$ cat src/rtl/mux_4to1_if.sv
// Bus bundle for the registered 4:1 multiplexer: four source words, select and valid in, registered result out.
// Optional MUX_4TO1_PARITY_EN adds the o_parity result signal.
interface mux_4to1_if #(
   parameter int WIDTH = 32
) ();
   logic [WIDTH-1:0] i_data0;
   logic [WIDTH-1:0] i_data1;
   logic [WIDTH-1:0] i_data2;
   logic [WIDTH-1:0] i_data3;
   logic [1:0]       i_sel;
   logic             i_valid;
   logic [WIDTH-1:0] o_data;
   logic [1:0]       o_sel;
   logic             o_valid;
`ifdef MUX_4TO1_PARITY_EN
   logic             o_parity;
`endif

`ifdef MUX_4TO1_PARITY_EN
   modport master (
      output i_data0, i_data1, i_data2, i_data3, i_sel, i_valid,
      input  o_data, o_sel, o_valid, o_parity
   );
   modport slave (
      input  i_data0, i_data1, i_data2, i_data3, i_sel, i_valid,
      output o_data, o_sel, o_valid, o_parity
   );
`else
   modport master (
      output i_data0, i_data1, i_data2, i_data3, i_sel, i_valid,
      input  o_data, o_sel, o_valid
   );
   modport slave (
      input  i_data0, i_data1, i_data2, i_data3, i_sel, i_valid,
      output o_data, o_sel, o_valid
   );
`endif
endinterface

$ cat src/rtl/mux_4to1.sv
// Registered 4-input WIDTH-bit multiplexer with valid qualifier and 1-cycle latency.
// Define MUX_4TO1_PARITY_EN to add a registered even-parity bit of the captured word.
module mux_4to1 #(
   parameter int WIDTH = 32
) (
   input  logic       i_clk,
   input  logic       i_rst_n,
   mux_4to1_if.slave  bus
);

   logic [WIDTH-1:0] data_q;
   logic [WIDTH-1:0] data_d;
   logic [1:0]       sel_q;
   logic [1:0]       sel_d;
   logic             valid_q;
   logic             valid_d;
`ifdef MUX_4TO1_PARITY_EN
   logic             parity_q;
   logic             parity_d;
`endif

   function automatic logic [WIDTH-1:0] pick_word(
      input logic [1:0]       sel,
      input logic [WIDTH-1:0] d0,
      input logic [WIDTH-1:0] d1,
      input logic [WIDTH-1:0] d2,
      input logic [WIDTH-1:0] d3
   );
      logic [WIDTH-1:0] w;
      case (sel)
         2'd0:    w = d0;
         2'd1:    w = d1;
         2'd2:    w = d2;
         2'd3:    w = d3;
         default: w = {WIDTH{1'b0}};
      endcase
      return w;
   endfunction

`ifdef MUX_4TO1_PARITY_EN
   function automatic logic even_parity(input logic [WIDTH-1:0] w);
      return ^w;
   endfunction
`endif

   // Next-state: capture selected word on valid, otherwise hold data/sel and drop valid.
   always_comb begin
      data_d  = data_q;
      sel_d   = sel_q;
      valid_d = 1'b0;
`ifdef MUX_4TO1_PARITY_EN
      parity_d = parity_q;
`endif
      if (bus.i_valid) begin
         data_d  = pick_word(bus.i_sel, bus.i_data0, bus.i_data1, bus.i_data2, bus.i_data3);
         sel_d   = bus.i_sel;
         valid_d = 1'b1;
`ifdef MUX_4TO1_PARITY_EN
         parity_d = even_parity(data_d);
`endif
      end else begin
         valid_d = 1'b0;
      end
   end

   // Output registers; reset clears them at once and discards any in-flight word.
   always_ff @(posedge i_clk or negedge i_rst_n) begin
      if (!i_rst_n) begin
         data_q  <= {WIDTH{1'b0}};
         sel_q   <= 2'd0;
         valid_q <= 1'b0;
`ifdef MUX_4TO1_PARITY_EN
         parity_q <= 1'b0;
`endif
      end else begin
         data_q  <= data_d;
         sel_q   <= sel_d;
         valid_q <= valid_d;
`ifdef MUX_4TO1_PARITY_EN
         parity_q <= parity_d;
`endif
      end
   end

   assign bus.o_data  = data_q;
   assign bus.o_sel   = sel_q;
   assign bus.o_valid = valid_q;
`ifdef MUX_4TO1_PARITY_EN
   assign bus.o_parity = parity_q;
`endif

endmodule

$ cat src/flat_wrapper.sv
// flat-port wrapper written by rule: the top's interface ports become plain ports
module mux_4to1_flat 
#(
   parameter int WIDTH = 32
)
  (i_clk, i_rst_n, bus_i_data0, bus_i_data1, bus_i_data2, bus_i_data3, bus_i_sel, bus_i_valid, bus_o_data, bus_o_sel, bus_o_valid);
  mux_4to1_if #(.WIDTH(WIDTH)) bus_i ();
  input  logic i_clk;
  input  logic i_rst_n;
  input wire logic [$bits(bus_i.i_data0)-1:0] bus_i_data0;
  input wire logic [$bits(bus_i.i_data1)-1:0] bus_i_data1;
  input wire logic [$bits(bus_i.i_data2)-1:0] bus_i_data2;
  input wire logic [$bits(bus_i.i_data3)-1:0] bus_i_data3;
  input wire logic [$bits(bus_i.i_sel)-1:0] bus_i_sel;
  input wire logic [$bits(bus_i.i_valid)-1:0] bus_i_valid;
  output wire logic [$bits(bus_i.o_data)-1:0] bus_o_data;
  output wire logic [$bits(bus_i.o_sel)-1:0] bus_o_sel;
  output wire logic [$bits(bus_i.o_valid)-1:0] bus_o_valid;
  assign bus_i.i_data0 = bus_i_data0;
  assign bus_i.i_data1 = bus_i_data1;
  assign bus_i.i_data2 = bus_i_data2;
  assign bus_i.i_data3 = bus_i_data3;
  assign bus_i.i_sel = bus_i_sel;
  assign bus_i.i_valid = bus_i_valid;
  assign bus_o_data = bus_i.o_data;
  assign bus_o_sel = bus_i.o_sel;
  assign bus_o_valid = bus_i.o_valid;
  mux_4to1 #(.WIDTH(WIDTH)) u_core (.i_clk(i_clk), .i_rst_n(i_rst_n), .bus(bus_i));
endmodule
$ cat config.mk
export PLATFORM = asap7
export DESIGN_NAME = mux_4to1_flat
export DESIGN_NICKNAME = d
export VERILOG_FILES = /design/src/rtl/mux_4to1_if.sv /design/src/rtl/mux_4to1.sv /design/src/flat_wrapper.sv
export SDC_FILE = /design/constraint.sdc
export NUM_CORES = 1
export LEC_CHECK = 0
export BUFFER_PORTS_ARGS = -buffer_cell BUFx3_ASAP7_75t_R
export CELL_PAD_IN_SITES_DETAIL_PLACEMENT = 0
export CELL_PAD_IN_SITES_GLOBAL_PLACEMENT = 1
export CORE_AREA = 1 1 11.2 11.4
export CORNER = TC
export CTS_CLUSTER_DIAMETER = 5
export DETAILED_ROUTE_END_ITERATION = 16
export DIE_AREA = 0 0 12.2 12.4
export MAX_ROUTING_LAYER = M5
export PLACE_DENSITY_LB_ADDON = 0.1
export SETUP_SLACK_MARGIN = 40.0
export SYNTH_ARGS = -nofsm -noshare
export SYNTH_HDL_FRONTEND = slang
export SYNTH_SLANG_ARGS = --single-unit
$ cat constraint.sdc
# times in ps, capacitances in fF
create_clock -name i_clk -period 260 [get_ports i_clk]
set_clock_uncertainty 5 [all_clocks]
set_input_delay 39 -clock i_clk [delete_from_list [all_inputs] [get_ports i_clk]]
set_output_delay 39 -clock i_clk [all_outputs]
set_load 2 [all_outputs]
==> results.py, run 1 <==
metrics = {
    "outcome": {
        "run_status": "finished clean",
    },
    "cts": {
        "cts_buffers": 5,
        "clk_latency_ps": 53,
        "clkTransAtPathRegs_ps": 33,
        "cts_sinks": 35,
        "cts-root-buf": "BUFx2",
        "ctsHoldBuffers": 1,
        "clockBufferDepth": 2,
        "cts_tree": "done",
        "post_cts_resized": 0,
        "cts_setup_buffers": 0,
        "htreeDepth": 2,
    },
    "placement": {
        "io_buffers": 167,
        "gp_congestion": 0.5776,
        "dp_hpwl_microns": 855.7,
        "placedCellCount": 560,
    },
    "min_path": {
        "holdCritPathClass": "in2reg",
    },
    "sta": {
        "timing.final.crit_share_pct": 77.09,
        "drv_slew": 0,
        "min_period_ps": 200.4,
        "worst_pin_slew_ps": 113.1,
        "fmax_ghz": 4.989,
        "rsz0062_at_grt": "no",
        "fin_tns_setup_ps": 0,
        "finalHoldViolations": 0,
        "slew-limit-headroom_pct": 64.65,
        "setup_viol": 0,
    },
    "logic_synthesis": {
        "synthDistinctLibCells": 17,
        "ys_warn_count": 1,
        "synth_top_area_share_pct": 36.21,
        "yosysTopAreaCell": "DFFASRHQNx1",
        "seq_area_frac_synth_pct": 36.21,
        "syn_area_sq_um": 36.64,
        "synth-seq-cells": 35,
        "synthTopCellsByArea": "DFFASRHQNx1 36%, OA222x2 15%, OA21x2 9.2%",
        "syn_inst": 297,
        "postSynthAreaPerCell_sq_um": 0.1234,
    },
    "setup_path": {
        "cp_cell_sequence": "INVx1, BUFx3",
        "crit_cells": 2,
        "r2r-start": "u_core.bus.o_data[21]",
        "required_ps": 216,
        "cp_slowest_cell": "DFFASRHQNx1",
        "path_max_fanout": 2,
        "r2r-end": "u_core.bus.o_data[21]",
        "reg2reg_depth": 2,
        "rrSetupSlack_ps": 142,
        "startpoint": "u_core.bus.o_sel[0]",
        "startpoint_type": "flip-flop",
        "slowest_delay_ps": 69,
        "crit_path_end_kind": "output port",
        "arrival_ps": 156,
        "path_class": "reg2out",
        "crit_family": "flip-flops",
        "endpoint": "bus_o_sel[0]",
        "path_buf_inv": 2,
    },
    "layout": {
        "diodes": 0,
        "nets": 625,
        "final_util_pct": 52.41,
        "drive_above_1_share_pct": 58.13,
        "final_common_cell": "BUFx3",
        "syn2layout_area_growth_pct": 48.98,
        "layout.cells.non_filler": 568,
        "mostFrequentLayoutCells": "173 x BUFx3, 68 x INVx1, 35 x NAND2x1, 35 x DFFASRHQNx1, 35 x TIEHIx1",
        "fillers": 648,
    },
    "drt": {
        "avgViaCountPerCell": 6.053,
        "route.detailed.drc": 0,
        "via_count": 3438,
        "antenna_left": 0,
        "drt_wl_total_mm": 1.084,
        "routed.top_layer": "M5",
        "wirelength_m2_microns": 409,
        "avgRoutedWirePerCell_microns": 1.908,
        "dr.first_iter.drc_count": 54,
        "dr.pass1.iters": 4,
        "m3_length_microns": 461,
        "wl_m4_microns": 108,
    },
    "run": {
        "maxCapViolations": 0,
    },
    "pwr": {
        "p_leak_nw": 42.87,
        "vdd_drop_max_v": 0.002383,
        "power_density_nw_per_um2": 8651,
    },
    "grt": {
        "grt_usage_pct": 11.32,
        "grt_max_degree": 36,
        "grt_pass1_vias": 3477,
        "grt_pass1_wl_mm": 1.655,
        "grt-ovfl-total": 0,
    },
    "floorplanning": {
        "start_util_pct": 35.18,
        "die_h_microns": 12.40,
        "coreArea_sq_um": 104.2,
        "die_w_microns": 12.20,
        "die_area_sq_um": 151.3,
        "rows": 38,
        "ios": 168,
    },
}
## where the power goes
part           switching, mW  internal (mW)  leakage (nW)
clock network         0.0543         0.0485         0.887
logic                 0.0833          0.119          35.5
registers            0.00587          0.161          6.53
total                  0.143          0.329          42.9
## synthesized netlist by cell type
library cell / instances
BUFx6f: 3
DFFASRHQNx1: 35
NAND2x1: 35
INVx2: 1
BUFx2: 17
TIEHIx1: 1
OA21x2: 33
AND2x2: 32
BUFx12f: 1
BUFx3: 1
BUFx4f: 1
NAND2x2: 1
OAI21x1: 1
AO21x1: 32
OR2x2: 3
OA222x2: 32
INVx1: 68
## through the flow
stage | cell area [sq um] | power, mW | hold WS, ps | setup slack [ps]
2_1_floorplan | 38.13 | 0.2863 | 12.84 | 65.66
3_3_place_gp | 53.77 | 0.3743 | 51.59 | 32.83
3_5_place_dp | 53.77 | 0.3751 | 51.92 | 30.33
4_1_cts | 54.59 | 0.4753 | 1.945 | 58.85
5_1_grt | 54.59 | 0.4885 | 0.6377 | 53.99
6_report | 54.59 | 0.4723 | 1.956 | 59.57
## metal layers
layer,vias to the layer above,GRT usage [%]
M7,-,-
M2,1752,17.90
M4,102,3.868
M1,1345,-
M6,0,-
M5,0,4.538
M3,239,16.60
## kinds of logic (layout without fill, tap and decap cells)
family | count (synthesis) | count (layout) | synth area share, %
DFF | 35 | 35 | 36.21
other | 1 | 35 | 0.1194
AOI/OAI and AO/OA | 98 | 98 | 32.43
buffers and inverters | 92 | 253 | 14.13
and+or+nand+nor | 71 | 71 | 17.11
## area by class of cell
cell class / instances / area [sq um] / share of cell area (%)
tie cells: 35 / 1.531 / 2.804
clock buffers: 7 / 0.7436 / 1.362
repair buffers: 177 / 15.64 / 28.66
inverters: 69 / 3.033 / 5.556
well taps: 76 / 2.216 / 4.060
flip-flops and latches: 35 / 13.27 / 24.31
multi-input cells: 169 / 18.15 / 33.25
## worst min-delay path by stage
stage,from,cells past startpoint,to
final,bus_i_valid,3,u_core.bus.o_sel[0]
after global placement,u_core.bus.o_sel[0],1,u_core.bus.o_sel[0]
after detailed placement,u_core.bus.o_sel[0],1,u_core.bus.o_sel[0]
after global routing,bus_i_valid,3,u_core.bus.o_sel[0]
after floorplan,i_rst_n,0,u_core.bus.o_data[0]
after CTS,bus_i_valid,3,u_core.bus.o_sel[0]
## registers in the layout, summed over array words and instances (netlist names)
name                cells
u_core.bus.o_sel        2
u_core.bus.o_data      32
u_core.bus.o_valid      1
## worst reg2reg max path: stages, from the launching register on
cell and delay [ps]:
DFFASRHQNx1 61, INVx1 16, OA21x2 24
Note: power is estimated with default switching activity, not from simulation.
==> run 2, diff against run 1 <==
CORE_AREA = 1 1 12.2 12.4   (was 1 1 11.2 11.4)
DIE_AREA = 0 0 13.2 13.4   (was 0 0 12.2 12.4)
clock period = 180 ps   (was 260 ps; I/O delays follow)
==> results.py, run 2 (synthesis gave the netlist of run 1 again) <==
metrics = {
    "outcome": {
        "run_status": "complete, but fails checks",
        "violations": "negative setup slack",
    },
    "pwr": {
        "switching_share_pct": 30.22,
        "comb_power_share_pct": 47.6,
        "seqPwrFrac_pct": 34.0,
        "p_leak_nw": 49.76,
        "vdd_drop_max_v": 0.005014,
        "clockPowerShare_pct": 18.4,
        "internal-power_uw": 497.2,
        "power_density_nw_per_um2": 12000,
        "power_switching_uw": 215.3,
    },
    "sta": {
        "drv_slew": 0,
        "finalHoldViolations": 0,
        "holdWs_ps": 2.612,
        "fmax_ghz": 5.367,
        "worst_pin_slew_ps": 157.9,
        "rsz0062_at_grt": "yes",
        "min_period_ps": 186.3,
        "setup_slack_ps": -6.335,
        "setup_viol": 25,
        "timing.final.crit_share_pct": 103.5,
        "slew-limit-headroom_pct": 50.67,
    },
    "cts": {
        "cts_sinks": 35,
        "cts_tree": "done",
        "clkTransAtPathRegs_ps": 22,
        "clk_latency_ps": 54,
        "cts_buffers": 5,
        "clockBufferDepth": 2,
        "cts-root-buf": "BUFx4",
        "htreeDepth": 2,
    },
    "setup_path": {
        "path_class": "reg2out",
        "cp_slowest_cell": "DFFASRHQNx1",
        "crit_path_end_kind": "output port",
        "rrSetupSlack_ps": 34,
        "cp_cell_sequence": "INVx1, BUFx3",
        "slowest_delay_ps": 65,
        "required_ps": 148,
        "arrival_ps": 154,
        "startpoint_type": "flip-flop",
        "path_max_fanout": 2,
    },
    "floorplanning": {
        "die_w_microns": 13.20,
        "ios": 168,
        "rows": 41,
        "die_h_microns": 13.40,
        "coreArea_sq_um": 123.1,
        "start_util_pct": 29.75,
        "die_area_sq_um": 176.9,
    },
    "drt": {
        "antenna_left": 0,
        "dr.first_iter.drc_count": 65,
        "avgRoutedWirePerCell_microns": 2.036,
        "dr.pass1.iters": 4,
        "drt_wl_total_mm": 1.240,
        "route.detailed.drc": 0,
        "via_count": 3643,
        "avgViaCountPerCell": 5.982,
    },
    "grt": {
        "grt_pass1_vias": 3701,
        "grt_pass1_wl_mm": 1.855,
        "grt_usage_pct": 10.97,
        "grt_max_degree": 66,
        "grt-ovfl-total": 0,
    },
    "layout": {
        "drive_above_1_share_pct": 61.48,
        "syn2layout_area_growth_pct": 62.11,
        "largest_reg_flops": 32,
        "nets": 661,
        "mostFrequentLayoutCells": "194 x BUFx3, 68 x INVx1, 35 x DFFASRHQNx1, 35 x TIEHIx1, 33 x OA21x2",
        "layout.cells.non_filler": 609,
        "diodes": 0,
        "final_common_cell": "BUFx3",
    },
    "run": {
        "maxCapViolations": 0,
    },
    "placement": {
        "placedCellCount": 574,
        "io_buffers": 167,
        "gp_congestion": 0.5638,
        "dp_hpwl_microns": 887.9,
    },
    "min_path": {
        "holdCritPathClass": "in2reg",
    },
}
-- run 2: cell count changes in the layout (fill, tap and decap cells not counted), sizes merged --
| cell | before | now |
|---|---|---|
| BUF | 184 | 219 |
-- run 2: metrics by stage --
stage               area [sq um]  setup slack, ps  TNS (ps)  total power [mW]  util, %
floorplan                  38.40           0.1460         0            0.4156        -
global placement           55.35           -16.92    -501.7            0.5510    44.94
detailed placement         55.35           -20.09    -573.0            0.5516    44.94
CTS                        58.41           -6.750    -93.94            0.7070    47.43
global route               59.40           -11.78    -284.0            0.7404    48.24
finish                     59.40           -6.335    -43.97            0.7126    48.24
-- run 2: power groups by stage --
| stage | Combinational, mW | Clock, mW | Sequential, mW |
|---|---|---|---|
| 2_1_floorplan | 0.168 | 0 | 0.247 |
| 3_3_place_gp | 0.303 | 0 | 0.248 |
| 3_5_place_dp | 0.304 | 0 | 0.248 |
| 4_1_cts | 0.331 | 0.133 | 0.242 |
| 5_1_grt | 0.356 | 0.141 | 0.244 |
| 6_report | 0.339 | 0.131 | 0.242 |
-- run 2: path summary, 6_finish.rpt --
check,end,cells past startpoint,startpoint
setup reg to reg,u_core.bus.o_data[9],4,u_core.bus.o_data[9]
setup / recovery,bus_o_sel[0],2,u_core.bus.o_sel[0]
max in group asynchronous,u_core.bus.o_data[13],5,i_rst_n
min in group asynchronous,u_core.bus.o_data[11],4,i_rst_n
hold reg to reg,u_core.bus.o_data[27],2,u_core.bus.o_data[27]
hold / removal,u_core.bus.o_valid,2,bus_i_valid
-- run 2: what timing repair did --
item / CTS / global route
setup buffers: 16 / 6
setup endpoints to repair: 47 / 60
cloned: 2 / 1
resized for setup: 13 / 3
endpoints found under the hold margin: 35 / 0
hold buffers: 4 / 0
pin swaps: 2 / 3
-- run 2: per-layer routing --
layer  vias up  routed length [microns]  GRT usage, %
M1        1416                        -             -
M2        1872                      478         17.16
M3         249                      530         15.50
M4         106                      113         3.719
M5           0                      118         5.366
M6           0                        0             -
M7           -                        0             -
-- run 2: layout make-up --
cell class,instances,area [sq um]
clock buffer,6,0.5832
fill,739,63.74
inverter,69,3.062
multi-input combinational,169,18.50
sequential,35,13.27
tap,82,2.391
tie,35,1.531
timing repair buffer,213,20.06
-- run 2: worst max-delay path, delay by kind of cell, from the launching register on --
family | cells | cell delay [ps]
buffers and inverters | 2 | 33
flip-flops | 1 | 65
==> run 3, diff against run 2 <==
CORE_AREA = 1 1 15.4 9.9   (was 1 1 12.2 12.4)
DIE_AREA = 0 0 16.4 10.9   (was 0 0 13.2 13.4)
TNS_END_PERCENT = 10   (was not set)
==> results.py, run 3 (synthesis gave the netlist of run 1 again) <==
metrics = {
    "cts": {
        "cts_buffers": 5,
        "clockBufferDepth": 2,
        "clkTransAtPathRegs_ps": 21,
        "cts-root-buf": "BUFx4",
        "cts_sinks": 35,
        "clk_latency_ps": 54,
        "cts_tree": "done",
        "htreeDepth": 2,
    },
    "pwr": {
        "comb_power_share_pct": 45.3,
        "power_switching_uw": 203.4,
        "vdd_drop_max_v": 0.002816,
        "power_density_nw_per_um2": 12080,
        "p_leak_nw": 45.53,
        "switching_share_pct": 30.14,
        "seqPwrFrac_pct": 35.9,
        "internal-power_uw": 471.4,
        "clockPowerShare_pct": 18.8,
    },
    "setup_path": {
        "arrival_ps": 151,
        "required_ps": 148,
        "startpoint_type": "flip-flop",
        "path_max_fanout": 2,
        "reg2reg_depth": 3,
        "path_class": "reg2out",
        "crit_path_end_kind": "output port",
    },
    "placement": {
        "io_buffers": 167,
        "gp_congestion": 0.5671,
        "dp_slack_ps": -24.63,
        "dp_hpwl_microns": 900.6,
    },
    "sta": {
        "setup_slack_ps": -3.359,
        "rsz0062_at_grt": "yes",
        "worst_pin_slew_ps": 161.2,
        "slew-limit-headroom_pct": 49.62,
        "fin_tns_setup_ps": -30.87,
        "fmax_ghz": 5.454,
        "setup_viol": 26,
        "drv_slew": 0,
        "timing.final.crit_share_pct": 101.9,
        "finalHoldViolations": 0,
        "min_period_ps": 183.4,
    },
    "floorplanning": {
        "start_util_pct": 29.52,
        "ios": 168,
        "die_w_microns": 16.40,
        "rows": 32,
        "coreArea_sq_um": 124.1,
        "die_area_sq_um": 178.8,
        "die_h_microns": 10.90,
    },
    "drt": {
        "route.detailed.drc": 0,
        "antenna_left": 0,
        "wirelength_m2_microns": 452,
        "wl_m4_microns": 132,
        "dr.first_iter.drc_count": 60,
        "via_count": 3498,
        "avgViaCountPerCell": 6.158,
        "drt_wl_total_mm": 1.118,
        "m3_length_microns": 440,
        "avgRoutedWirePerCell_microns": 1.968,
        "dr.pass1.iters": 3,
    },
    "grt": {
        "grt_busiest_layer": "M2",
        "grt_use_m2_pct": 17.63,
        "grt_pass1_wl_mm": 1.734,
        "grt-ovfl-total": 0,
        "grt_max_degree": 46,
        "m3_usage_pct": 12.94,
        "grt_pass1_vias": 3544,
        "grt_usage_pct": 10.04,
        "grt_util_m4_pct": 3.784,
    },
    "outcome": {
        "run_status": "complete, but fails checks",
        "violations": "negative setup slack",
    },
    "run": {
        "maxCapViolations": 0,
    },
    "layout": {
        "diodes": 0,
        "final_common_cell": "BUFx3",
        "mostFrequentLayoutCells": "174 x BUFx3, 68 x INVx1, 35 x DFFASRHQNx1, 35 x TIEHIx1, 34 x NAND2x1",
        "drive_above_1_share_pct": 59.33,
        "largest_reg_flops": 32,
        "syn2layout_area_growth_pct": 52.49,
        "nets": 638,
    },
    "min_path": {
        "holdCritPathClass": "in2reg",
        "min_path_cells": 3,
    },
}
==> run 3: cell count changes in the layout (fill, tap and decap cells not counted), sizes merged <==
cell / delta
BUF: -23
==> run 3: stage by stage <==
stage / cells / power, mW / util, % / instance area (sq um) / hold WS, ps
6_report: 568 / 0.6748 / 45.02 / 55.87 / 4.559
5_1_grt: 568 / 0.7020 / 45.02 / 55.87 / 2.119
4_1_cts: 567 / 0.6812 / 44.90 / 55.72 / 2.793
3_5_place_dp: 557 / 0.5515 / 44.10 / 54.73 / 40.35
3_3_place_gp: 557 / 0.5500 / 44.10 / 54.73 / 41.29
2_1_floorplan: 331 / 0.4148 / - / 38.30 / 0.8373
==> run 3: layout make-up <==
cell class / instances / area [sq um]
clock buffers: 6 / 0.5832
repair buffers: 190 / 17.36
inverters: 69 / 3.047
fillers: 699 / 68.23
well taps: 64 / 1.866
flip-flops and latches: 35 / 13.27
tie cells: 35 / 1.531
multi-input cells: 169 / 18.21
==> run 3: final timing paths <==
path / from / end / slack (ps)
setup / recovery: u_core.bus.o_data[10] / bus_o_data[10] / -3
hold / removal: bus_i_data3[19] / u_core.bus.o_data[19] / 5
setup reg to reg: u_core.bus.o_data[16] / u_core.bus.o_data[16] / 49
hold reg to reg: u_core.bus.o_sel[0] / u_core.bus.o_sel[0] / 67
max in group asynchronous: i_rst_n / u_core.bus.o_data[11] / 112
min in group asynchronous: i_rst_n / u_core.bus.o_data[2] / 19
==> run 3: power groups by stage <==
stage / combinational (mW) / clock, mW / sequential (mW)
3_5_place_dp: 0.304 / 0 / 0.248
5_1_grt: 0.321 / 0.137 / 0.244
3_3_place_gp: 0.302 / 0 / 0.248
2_1_floorplan: 0.168 / 0 / 0.247
6_report: 0.306 / 0.127 / 0.243
4_1_cts: 0.308 / 0.131 / 0.243
==> run 3: routing by layer <==
layer,vias to the layer above,part of all wire (%)
M7,-,0
M6,0,0
M5,0,8.3
M4,105,12
M3,249,39
M2,1774,40
M1,1370,-
==> run 3: timing repair <==
action / CTS / global route
setup buffers: 1 / 1
resized for setup: 3 / 2
hold buffers: 3 / 0
hold endpoints to repair: 36 / 0
pin swaps: 2 / 3
setup endpoints to repair: 66 / 62
==> run 3: critical path, cell delays in order, from the launching register on <==
cell and delay, ps:
DFFASRHQNx1 57, INVx1 16, BUFx3 22
